File: src/rtl/uart_rx_if.sv
// Serial-line and received-byte signals of the UART receiver.
// The slave modport is the receiver side; master is the side that drives the line and consumes bytes.
interface uart_rx_if;
    logic [15:0] UART_CPB;
    logic        rx_serial;
    logic [7:0]  rx_data;
    logic        rx_valid;
    logic        rx_frame_err;
    logic        rx_busy;

    modport master (
        output UART_CPB,
        output rx_serial,
        input  rx_data,
        input  rx_valid,
        input  rx_frame_err,
        input  rx_busy
    );

    modport slave (
        input  UART_CPB,
        input  rx_serial,
        output rx_data,
        output rx_valid,
        output rx_frame_err,
        output rx_busy
    );
endinterface

File: src/rtl/uart_rx.sv
// 8N1 UART receiver with a configurable synchronizer and mid-bit sampling.
// Frame errors arm a break guard, so a line held low is not re-read as a new start bit.
module uart_rx #(
    parameter int SYNC_STAGES = 2
) (
    input  logic     clk,
    input  logic     rst,
    uart_rx_if.slave bus
);
    // state   | meaning
    // S_IDLE  | waiting for rx_s low (and for line high after a break)
    // S_START | counting to the middle of the start bit, glitch check
    // S_DATA  | sampling 8 data bits at bit centres, LSB first
    // S_STOP  | sampling the stop bit, emitting valid or frame error
    typedef enum logic [1:0] {
        S_IDLE  = 2'd0,
        S_START = 2'd1,
        S_DATA  = 2'd2,
        S_STOP  = 2'd3
    } state_t;

    state_t                 state;
    logic [15:0]            cntr;
    logic [2:0]             bit_cntr;
    logic [7:0]             shreg;
    logic [SYNC_STAGES-1:0] sync_q;
    logic                   rx_s;
    logic                   brk_wait;
    logic [7:0]             rx_data_q;
    logic                   valid_q;
    logic                   err_q;
    logic                   busy_q;
    logic [15:0]            half_cpb;

    assign rx_s     = sync_q[SYNC_STAGES-1];
    assign half_cpb = bus.UART_CPB >> 1;

    assign bus.rx_data      = rx_data_q;
    assign bus.rx_valid     = valid_q;
    assign bus.rx_frame_err = err_q;
    assign bus.rx_busy      = busy_q;

    // Terminal counts use >= so a mid-frame change of UART_CPB cannot strand the counter.
    always_ff @(posedge clk or posedge rst) begin
        if (rst) begin
            state     <= S_IDLE;
            cntr      <= 16'd0;
            bit_cntr  <= 3'd0;
            shreg     <= 8'h00;
            sync_q    <= {SYNC_STAGES{1'b1}};
            brk_wait  <= 1'b0;
            rx_data_q <= 8'h00;
            valid_q   <= 1'b0;
            err_q     <= 1'b0;
            busy_q    <= 1'b0;
        end else begin
            sync_q  <= {sync_q[SYNC_STAGES-2:0], bus.rx_serial};
            valid_q <= 1'b0;
            err_q   <= 1'b0;
            case (state)
                S_IDLE: begin
                    cntr <= 16'd0;
                    if (brk_wait) begin
                        if (rx_s) brk_wait <= 1'b0;
                    end else if (!rx_s) begin
                        state  <= S_START;
                        busy_q <= 1'b1;
                    end
                end
                S_START: begin
                    if (cntr >= half_cpb) begin
                        cntr <= 16'd0;
                        if (rx_s) begin
                            state  <= S_IDLE;
                            busy_q <= 1'b0;
                        end else begin
                            bit_cntr <= 3'd0;
                            state    <= S_DATA;
                        end
                    end else begin
                        cntr <= cntr + 16'd1;
                    end
                end
                S_DATA: begin
                    if (cntr >= bus.UART_CPB) begin
                        shreg[bit_cntr] <= rx_s;
                        cntr            <= 16'd0;
                        bit_cntr        <= bit_cntr + 3'd1;
                        if (bit_cntr == 3'd7) state <= S_STOP;
                    end else begin
                        cntr <= cntr + 16'd1;
                    end
                end
                S_STOP: begin
                    if (cntr >= bus.UART_CPB) begin
                        cntr   <= 16'd0;
                        state  <= S_IDLE;
                        busy_q <= 1'b0;
                        if (rx_s) begin
                            rx_data_q <= shreg;
                            valid_q   <= 1'b1;
                        end else begin
                            err_q    <= 1'b1;
                            brk_wait <= 1'b1;
                        end
                    end else begin
                        cntr <= cntr + 16'd1;
                    end
                end
                default: begin
                    state  <= S_IDLE;
                    busy_q <= 1'b0;
                end
            endcase
        end
    end
endmodule
File: src/flat_wrapper.sv
// flat-port wrapper written by rule: the top's interface ports become plain ports
module uart_rx_flat 
#(
    parameter int SYNC_STAGES = 2
)
  (clk, rst, bus_UART_CPB, bus_rx_serial, bus_rx_data, bus_rx_valid, bus_rx_frame_err, bus_rx_busy);
  uart_rx_if bus_i ();
  input  logic clk;
  input  logic rst;
  input wire logic [$bits(bus_i.UART_CPB)-1:0] bus_UART_CPB;
  input wire logic [$bits(bus_i.rx_serial)-1:0] bus_rx_serial;
  output wire logic [$bits(bus_i.rx_data)-1:0] bus_rx_data;
  output wire logic [$bits(bus_i.rx_valid)-1:0] bus_rx_valid;
  output wire logic [$bits(bus_i.rx_frame_err)-1:0] bus_rx_frame_err;
  output wire logic [$bits(bus_i.rx_busy)-1:0] bus_rx_busy;
  assign bus_i.UART_CPB = bus_UART_CPB;
  assign bus_i.rx_serial = bus_rx_serial;
  assign bus_rx_data = bus_i.rx_data;
  assign bus_rx_valid = bus_i.rx_valid;
  assign bus_rx_frame_err = bus_i.rx_frame_err;
  assign bus_rx_busy = bus_i.rx_busy;
  uart_rx #(.SYNC_STAGES(SYNC_STAGES)) u_core (.clk(clk), .rst(rst), .bus(bus_i));
endmodule
File: config.mk
export PLATFORM = asap7
export DESIGN_NAME = uart_rx_flat
export DESIGN_NICKNAME = d
export VERILOG_FILES = /design/src/rtl/uart_rx_if.sv /design/src/rtl/uart_rx.sv /design/src/flat_wrapper.sv
export SDC_FILE = /design/constraint.sdc
export NUM_CORES = 1
export LEC_CHECK = 0
export BUFFER_PORTS_ARGS = -buffer_cell BUFx2_ASAP7_75t_R
export CAP_MARGIN = 10
export CELL_PAD_IN_SITES_DETAIL_PLACEMENT = 2
export CELL_PAD_IN_SITES_GLOBAL_PLACEMENT = 2
export CORE_ASPECT_RATIO = 0.8
export CORE_UTILIZATION = 41
export CORNER = BC
export DETAILED_ROUTE_END_ITERATION = 7
export PLACE_DENSITY_LB_ADDON = 0.05
export SKIP_LAST_GASP = 1
export SLEW_MARGIN = 25
export SYNTH_ARGS = -nofsm -noshare
export SYNTH_HDL_FRONTEND = slang
export SYNTH_SLANG_ARGS = --single-unit
File: constraint.sdc
# times in ps, capacitances in fF
create_clock -name clk -period 351 [get_ports clk]
set_clock_uncertainty 10 [all_clocks]
set_input_delay 70.2 -clock clk [delete_from_list [all_inputs] [get_ports clk]]
set_output_delay 70.2 -clock clk [all_outputs]
set_load 1 [all_outputs]
==> metrics.txt, run 1 <==
CP max-delay cell DFFASRHQNx1; unique cell type count in the Yosys netlist 37; combinational share of power 39.1%; total track usage 6.86%; Worst setup SP type register; clock buffer depth 2; total core area between 90 and 100 um^2; Clock Pin Slew Worst Setup and Hold Paths between 20 and 25 ps; Top FF cell, synth DFFASRHQNx1; first-pass detailed-route iteration total 2; Synth async-reset ratio 100%; Core Util, Final between 40% and 50%; Hold Slack 13.3 ps; syn avg cell area 0.148 um^2; ANT cells 0; Hold Startpoint bus_rx_serial; DRT Wirelength ~810 um; fin. max-slew vios 0; total gr overflow 0; Ports 30; Worst slew margin approximately 55%; row cnt 32; Max VDD drop ~0.0048 V; Tot Pwr 0.000521 W; crit end category register; LEAKAGE about 26 nW; yosys warns 1; top sig layer M5; switching share of power a little under two fifths; Slew @ Worst Pin between 100 and 150 ps; final instance area 46.3 um^2; final worst path period need approximately 300 ps; Syn Inst Count 275; Setup-failing EPs final 0; Critical Path, Cell by Cell OR5x1 > OR5x1 > OR3x1 > OR3x1 > OR2x2 > XOR2x2 > AND2x4; routed len/inst around 2.0 um; status finished clean; H-Tree Depth 2; max-cap viol count 0; CTS Hold Buffers Added 0; mapped cell area 40.7 um^2; r2r startpoint u_core.cntr[4]; routed length on M3 about 390 um; detailed-route DRC error count 0; CTS tree done; WP buf/inv 0; CP Class register to register; clock share of power between 20% and 30%; PortBufs 29; Final Hold Vio Count 0; Area after DPL 45.3 um^2; largest net degree at the start of global routing 25; global-route wire length before repair ~1300 um; Clk Latency, worst-skew pair about 44 ps; setup TNS 0 ps; die height roughly 11 um; vias in the first global route roughly 2600; # Post-CTS Setup Buffers 0; sequential share of the synthesized area between 40% and 50%; antenna-violating nets left 0; total die area 143 um^2; Inserted Clock Buffers 5; Top delay family on crit path simple AND/OR/NAND/NOR gates; CP startpoint u_core.cntr[4]; initial core utilization between 40% and 50%; Layout area overhead 13.8%; Crit path required time about 370 ps; flops & latches, synth 43; nets@finish 358; max incr delay on CP roughly 58 ps; drt initial violations a little under 50; Root Driver BUFx4; critical path data arrival time ~320 ps; Final period util a little under nine tenths; Vias/cell between 6 and 7; sequential share of power a little under two fifths; Switching Power ~0.00019 W; CTS Sinks 43; M4 wire len 37 um; # fillers 649; P_int ~0.00033 W; worst-path fanout max 6; Die X roughly 13 um; unrepaired setup endpoints after global routing no; fmax 3330 MHz; Hold Crit Class primary input to register; PD cells roughly 11000 nW/um^2; Placer Congestion roughly 0.52; routed vias ~2800; share of cells above drive strength 1 about a third; Post-CTS Resized 0; Final HPWL DP 618 um; wire length on M2 365 um
==> final cells by class <==
class                      instances  area (um^2)  share of cell area, %
timing repair buffer              36         2.73                   5.89
sequential                        43         16.3                   35.2
clock buffer                       6        0.744                   1.61
clock inverter                     2        0.175                  0.378
tie                               43         1.88                   4.07
tap                               64         1.87                   4.03
multi-input combinational        189         21.7                   46.8
inverter                          21        0.919                   1.99
==> routing by layer <==
layer / GRT usage (%) / vias to the layer above
M5: 1.34 / 0
M3: 13.2 / 78
M7: 0 / -
M6: 0 / 0
M4: 1.85 / 16
M2: 17.1 / 1648
M1: - / 1059
==> placed cells by master, fill, tap and decap left out, drive strengths merged, types with 6 or more instances in the layout <==
cell / instances
AND4: 16
OA22: 8
XNOR2: 16
NAND2: 13
AO21: 12
DFFASRHQN: 43
OR3: 7
INV: 23
BUF: 42
TIEHI: 43
AND3: 17
NAND3: 7
AOI21: 17
NOR2: 6
AND2: 14
OR2: 10
==> power groups by stage <==
stage | Clock, W | Sequential (W) | Combinational (W)
4_1_cts | 0.000126 | 0.000193 | 0.000204
6_report | 0.000124 | 0.000193 | 0.000203
3_3_place_gp | 0 | 0.000197 | 0.000201
3_5_place_dp | 0 | 0.000198 | 0.000204
2_1_floorplan | 0 | 0.000187 | 0.000185
5_1_grt | 0.000131 | 0.000195 | 0.000213
==> synth_stat cells (5+ instances only) <==
library cell | count | area share (%)
BUFx3 | 5 | 1.1
NAND3x1 | 7 | 2.8
AND2x2 | 13 | 2.8
DFFASRHQNx1 | 43 | 40
OA22x2 | 8 | 2.9
NOR2x1 | 6 | 1.3
OA211x2 | 5 | 1.4
NAND2x1 | 13 | 2.8
OR5x1 | 5 | 1.4
INVx1 | 21 | 2.3
AOI21x1 | 17 | 4.9
OR3x1 | 7 | 1.5
XNOR2x2 | 15 | 5.9
AND3x1 | 17 | 3.7
OR2x2 | 10 | 2.2
BUFx2 | 14 | 2.5
AND4x1 | 16 | 4.0
OA21x2 | 5 | 1.3
AO21x1 | 12 | 2.6
==> final timing paths <==
kind,end,slack (ps),cells after the start
max in group asynchronous,u_core.cntr[8],210,3
worst max register to register,u_core.cntr[14],50,7
min in group asynchronous,u_core.bus.rx_frame_err,48,2
worst min-delay path,u_core.sync_q[0],13,1
worst min register to register,u_core.sync_q[1],22,1
worst max-delay path,u_core.cntr[14],50,7
==> flip-flops by register name (all words and copies together) (netlist names) <==
| register | cells |
|---|---|
| u_core.state | 2 |
| u_core.bus.rx_data | 8 |
| u_core.sync_q | 2 |
| u_core.bus.rx_valid | 1 |
| u_core.brk_wait | 1 |
| u_core.cntr | 16 |
| u_core.bit_cntr | 3 |
| u_core.bus.rx_busy | 1 |
| u_core.bus.rx_frame_err | 1 |
| u_core.shreg | 8 |
==> per-stage QoR <==
stage / setup WS [ps] / cells
floorplan: 68.7 / 317
global placement: 41.1 / 396
detailed placement: 35.9 / 396
CTS: 50.9 / 404
global route: 42.5 / 404
finish: 50.4 / 404
==> logic make-up after synthesis <==
kind of cell	count (synthesis)	share of synthesized area [%]
DFF	43	40.1
buffers and inverters	42	6.56
other	1	0.108
adders and majority gates	4	1.29
and+or+nand+nor	99	23.8
xor gates and xnor gates	19	7.53
AOI/OAI and AO/OA	67	20.7
Note: power is estimated with default switching activity, not from simulation.
==> inputs of run 2 (changes only) <==
Settings changed: CORE_UTILIZATION 41 to 42, CTS_BUF_LIST set to BUFx4_ASAP7_75t_R BUFx8_ASAP7_75t_R.
Clock period 351 ps to 310 ps, I/O delays scaled along.
==> run 2 against run 1 <==
Fmax increased by 5.6%. Critical path depth did not move. Die area fell by 2.0%. Hold slack got worse by 7.4 ps. Core utilization rose by 1.4 points. Power is 9.8% higher. Cell count increased by 2.7%. Non-clock buffer count grew 11. Sequential power increased by 11%. Final area up 2.0%. Highest routed layer unchanged.
==> metrics.txt, run 2 (synthesized netlist as in run 1, its figures left out) <==
Switching Power 0.000216 W (+13%); status finished clean; CTS Hold Buffers Added 0 (unchanged); final instance area 47.2 um^2 (+2.0%); Final Hold Vio Count 0 (unchanged); unrepaired setup endpoints after global routing no; ANT cells 0 (unchanged); Ports 30 (unchanged); Inserted Clock Buffers 5 (unchanged); DRT Wirelength 783 um (-3.1%); setup TNS 0 ps (unchanged); drt initial violations 67 (+37%); P_int 0.000355 W (+8.2%); Area after DPL 46.4 um^2 (+2.4%); fin. max-slew vios 0 (unchanged); Clock Pin Slew Worst Setup and Hold Paths 20 ps (about the same); Post-CTS Resized 0 (unchanged); Crit path required time 330 ps (-41 ps); clock share of power 20.9% (-3.0 points); LEAKAGE 27.3 nW (+6.2%); nets@finish 369 (+3.1%); total track usage 7.20% (+0.34 points); worst-path fanout max 7 (+1); total core area 94.7 um^2 (-0.98%); Layout area overhead 16.0%; total gr overflow 0 (unchanged); critical path data arrival time 305 ps (-16 ps); share of cells above drive strength 1 35.6% (+2.1 points); most frequent cells in the layout DFFASRHQNx1, TIEHIx1, BUFx2; max-cap viol count 0 (unchanged); Clk Latency, worst-skew pair 43 ps (about the same); combinational share of power 41.7% (+2.6 points); largest net degree at the start of global routing 22 (-12%); Max VDD drop 0.00599 V (+25%); H-Tree Depth 2 (unchanged); initial core utilization 42.9% (+0.42 points); Root Driver BUFx4; Vias/cell 6.65 (-4.0%); Die X 13.0 um (-1.0%); crit end category register; Biggest register u_core.cntr; final worst path period need 285 ps (-16.0 ps); fmax 3510 MHz (+5.6%); die height 10.8 um (-0.97%); Final period util 91.8% (+6.2 points); antenna-violating nets left 0 (unchanged); switching share of power 37.9% (+0.91 points); Worst slew margin 68.5% (+13 points); CTS Sinks 43 (unchanged); CP Class register to register; routed len/inst 1.89 um (-5.7%); PortBufs 29 (unchanged); Setup-failing EPs final 0 (unchanged); # Post-CTS Setup Buffers 0 (unchanged); Final HPWL DP 600 um (-2.9%); clock buffer depth 2 (unchanged); CTS tree done; Slew @ Worst Pin 101 ps (-42.4 ps); first-pass detailed-route iteration total 3 (+1); global-route wire length before repair 1310 um (+0.61%); routed vias 2761 (-1.4%); PD cells 12100 nW/um^2 (+7.7%); row cnt 32 (unchanged); total die area 140 um^2 (-2.0%); detailed-route DRC error count 0 (unchanged); Hold Crit Class primary input to register; vias in the first global route 2740 (+4.0%); # fillers 639 (-1.5%); Worst setup SP type register; max FFs per register 16 (unchanged); sequential share of power 37.4% (+0.3 points); Placer Congestion 0.526 (+0.23%)
-- run 2: power by group through the flow --
stage | Sequential [W] | Combinational, W | Clock, W
after floorplan | 0.000212 | 0.000210 | 0
after global placement | 0.000219 | 0.000237 | 0
after detailed placement | 0.000220 | 0.000238 | 0
after CTS | 0.000215 | 0.000240 | 0.000122
after global routing | 0.000216 | 0.000250 | 0.000127
final | 0.000214 | 0.000238 | 0.000119
-- run 2: routing by layer --
metal,track usage (%),up-vias,routed length [um]
M1,-,1081,-
M2,18.3,1583,358
M3,13.7,86,368
M4,1.96,11,45
M5,1.28,0,11
M6,0,0,0
M7,0,-,0
-- run 2: critical path, cell delays in order, from the launching register on --
cell         delay [ps]
DFFASRHQNx1          62
OR5x1                39
OR5x1                38
OR3x1                30
OR3x1                29
OR2x2                24
XOR2x2               26
AND2x4               13
-- run 2: cell type report --
cell class / instances / area (um^2) / area share (%)
Sequential cell: 43 / 16.3 / 34.6
Tie cell: 43 / 1.88 / 3.99
Multi-Input combinational cell: 189 / 21.7 / 45.9
Clock buffer: 5 / 0.510 / 1.08
Clock inverter: 3 / 0.233 / 0.495
Timing Repair Buffer: 47 / 3.81 / 8.07
Tap cell: 64 / 1.87 / 3.96
Inverter: 21 / 0.919 / 1.95
-- run 2: final timing paths --
| kind | startpoint | endpoint | slack, ps | depth (start not counted) |
|---|---|---|---|---|
| worst max-delay path | u_core.cntr[0] | u_core.cntr[14] | 25 | 7 |
| worst min-delay path | bus_rx_serial | u_core.sync_q[0] | 6 | 1 |
| worst max register to register | u_core.cntr[0] | u_core.cntr[14] | 25 | 7 |
| worst min register to register | u_core.sync_q[0] | u_core.sync_q[1] | 22 | 1 |
| max in group asynchronous | rst | u_core.sync_q[0] | 195 | 3 |
| min in group asynchronous | rst | u_core.bus.rx_data[0] | 29 | 2 |
-- run 2: per-stage QoR --
stage	util (%)	setup slack, ps	std cells	power (W)	hold WS (ps)
2_1_floorplan	-	27.7	317	0.000422	20.8
3_5_place_dp	49.0	11.7	407	0.000458	22.5
3_3_place_gp	49.0	14.7	407	0.000456	21.1
4_1_cts	49.8	24.8	415	0.000576	5.26
5_1_grt	49.8	18.9	415	0.000593	4.78
6_report	49.8	25.4	415	0.000572	5.89
==> inputs of run 3 (changes only) <==
Clock period 310 ps to 270 ps, I/O delays scaled along.
==> run 3 against run 2 <==
Combinational power up 29%. Hold slack better by 3.4 ps. Register-to-register slack worse by 21 ps. Sequential power up 9.3%. Cell count up 5.3%. Largest cell class unchanged. Via count up 3.9%. Routed wire length up 7.2%. Core utilization up 2.2 points. Highest routed layer unchanged. Sequential share of layout area down 1.5 points.
==> metrics.txt, run 3 (synthesized netlist as in run 1, its figures left out) <==
total gr overflow 0 (unchanged); # placed instances 426 (+4.7%); row cnt 32 (unchanged); Crit path required time 291 ps (-39 ps); Inserted Clock Buffers 5 (unchanged); die height 10.8 um (unchanged); WP buf/inv 0 (unchanged); total core area 94.7 um^2 (unchanged); most frequent cells in the layout DFFASRHQNx1, TIEHIx1, BUFx3; Clk Latency, worst-skew pair 44 ps (about the same); Hold Slack 9.34 ps (+3.45 ps); Worst setup SP type register; Placer Congestion 0.548 (+4.2%); global-route wire length before repair 1370 um (+4.6%); Layout area overhead 21.1%; internal reg-to-reg setup slack 5 ps (-21 ps); fin cells 437 (+5.3%); first-pass detailed-route iteration total 3 (unchanged); clock buffer depth 2 (unchanged); worst-path fanout max 5 (-2); PD cells 13800 nW/um^2 (+14%); Slew @ Worst Pin 90.9 ps (-9.70 ps); largest net degree at the start of global routing 22 (unchanged); status finished clean; antenna-violating nets left 0 (unchanged); CTS tree done; drt initial violations 45 (-33%); setup TNS 0 ps (unchanged); Worst slew margin 71.6% (+3.0 points); share of cells above drive strength 1 39.4% (+3.8 points); Setup-failing EPs final 0 (unchanged); routed vias 2869 (+3.9%); fin. max-slew vios 0 (unchanged); final worst path period need 265 ps (-19.4 ps); Critical Path, Cell by Cell OR5x1 > OR5x1 > OR3x1 > OR3x1 > OR2x2 > XOR2x2 > AND2x4; Final HPWL DP 670 um (+12%); Vias/cell 6.57 (-1.3%); max FFs per register 16 (unchanged); Hold Crit Class primary input to register; Root Driver BUFx4; routed length on M3 403 um (+9.5%); Final period util 98.2% (+6.4 points); crit end category register; Ports 30 (unchanged); Top delay family on crit path simple AND/OR/NAND/NOR gates; CTS Sinks 43 (unchanged); total track usage 7.69% (+0.49 points); Final Hold Vio Count 0 (unchanged); total die area 140 um^2 (unchanged); ANT cells 0 (unchanged); max-cap viol count 0 (unchanged); M4 wire len 42 um (-6.7%); Area after DPL 48.3 um^2 (+4.0%); fmax 3770 MHz (+7.3%); CP Class register to register; Max VDD drop 0.00631 V (+5.3%); Biggest register u_core.cntr; LEAKAGE 30.0 nW (+9.9%); PortBufs 29 (unchanged); max incr delay on CP 46 ps (-15 ps); detailed-route DRC error count 0 (unchanged); initial core utilization 42.9% (unchanged); vias in the first global route 2846 (+3.9%); Die X 13.0 um (unchanged); unrepaired setup endpoints after global routing no; final instance area 49.3 um^2 (+4.4%); critical path data arrival time 286 ps (-19 ps); routed len/inst 1.92 um (+1.8%); DRT Wirelength 839 um (+7.2%); nets@finish 391 (+6.0%); Tot Pwr 0.000680 W (+19%); Clock Pin Slew Worst Setup and Hold Paths 20 ps (about the same); wire length on M2 377 um (+5.3%); CP max-delay cell OR5x1; H-Tree Depth 2 (unchanged)
-- run 3: changes by cell type in the layout (fill, tap and decap cells not counted), sizes merged --
cell | previous run | this run
BUF | 52 | 74
-- run 3: cell type report --
class	count	area, um^2
clock inverters	3	0.233
tie cells	43	1.88
multi-input cells	189	21.7
repair buffers	69	5.89
inverters	21	0.919
flip-flops and latches	43	16.3
fillers	653	45.5
well taps	64	1.87
clock buffers	5	0.510
-- run 3: where the power goes --
group / internal, W / total, W / switching [W]
sequential: 0.000217 / 0.000234 / 0.0000169
clock: 0.0000510 / 0.000139 / 0.0000877
combinational: 0.000155 / 0.000308 / 0.000152
total: 0.000423 / 0.000680 / 0.000257
-- run 3: per-layer routing --
metal | part of all wire (%) | track usage (%) | vias up
M1 | - | - | 1125
M2 | 45 | 18.8 | 1642
M3 | 48 | 15.0 | 85
M4 | 5.0 | 1.93 | 17
M5 | 1.8 | 1.71 | 0
M6 | 0 | 0 | 0
M7 | 0 | 0 | -
-- run 3: per-stage QoR --
stage                     util [%]  worst slack, ps
after CTS                     51.9             2.94
after global routing          52.0            0.206
final                         52.0             4.80
after detailed placement      51.0            -7.39
after global placement        51.0            -4.24
after floorplan                  -            -6.07
-- run 3: timing repair --
action,CTS,global route
pin swaps,1,2
hold buffers,1,0
hold endpoints to repair,1,0
endpoints found under the setup margin,2,4
gates resized for setup,0,0
setup buffers,1,1
-- run 3: path summary, 6_finish.rpt --
| kind | startpoint | to | depth (start not counted) |
|---|---|---|---|
| setup / recovery | u_core.cntr[0] | u_core.cntr[14] | 7 |
| hold / removal | bus_rx_serial | u_core.sync_q[0] | 2 |
| setup reg to reg | u_core.cntr[0] | u_core.cntr[14] | 7 |
| hold reg to reg | u_core.sync_q[0] | u_core.sync_q[1] | 1 |
| max in group asynchronous | rst | u_core.shreg[5] | 3 |
| min in group asynchronous | rst | u_core.brk_wait | 2 |
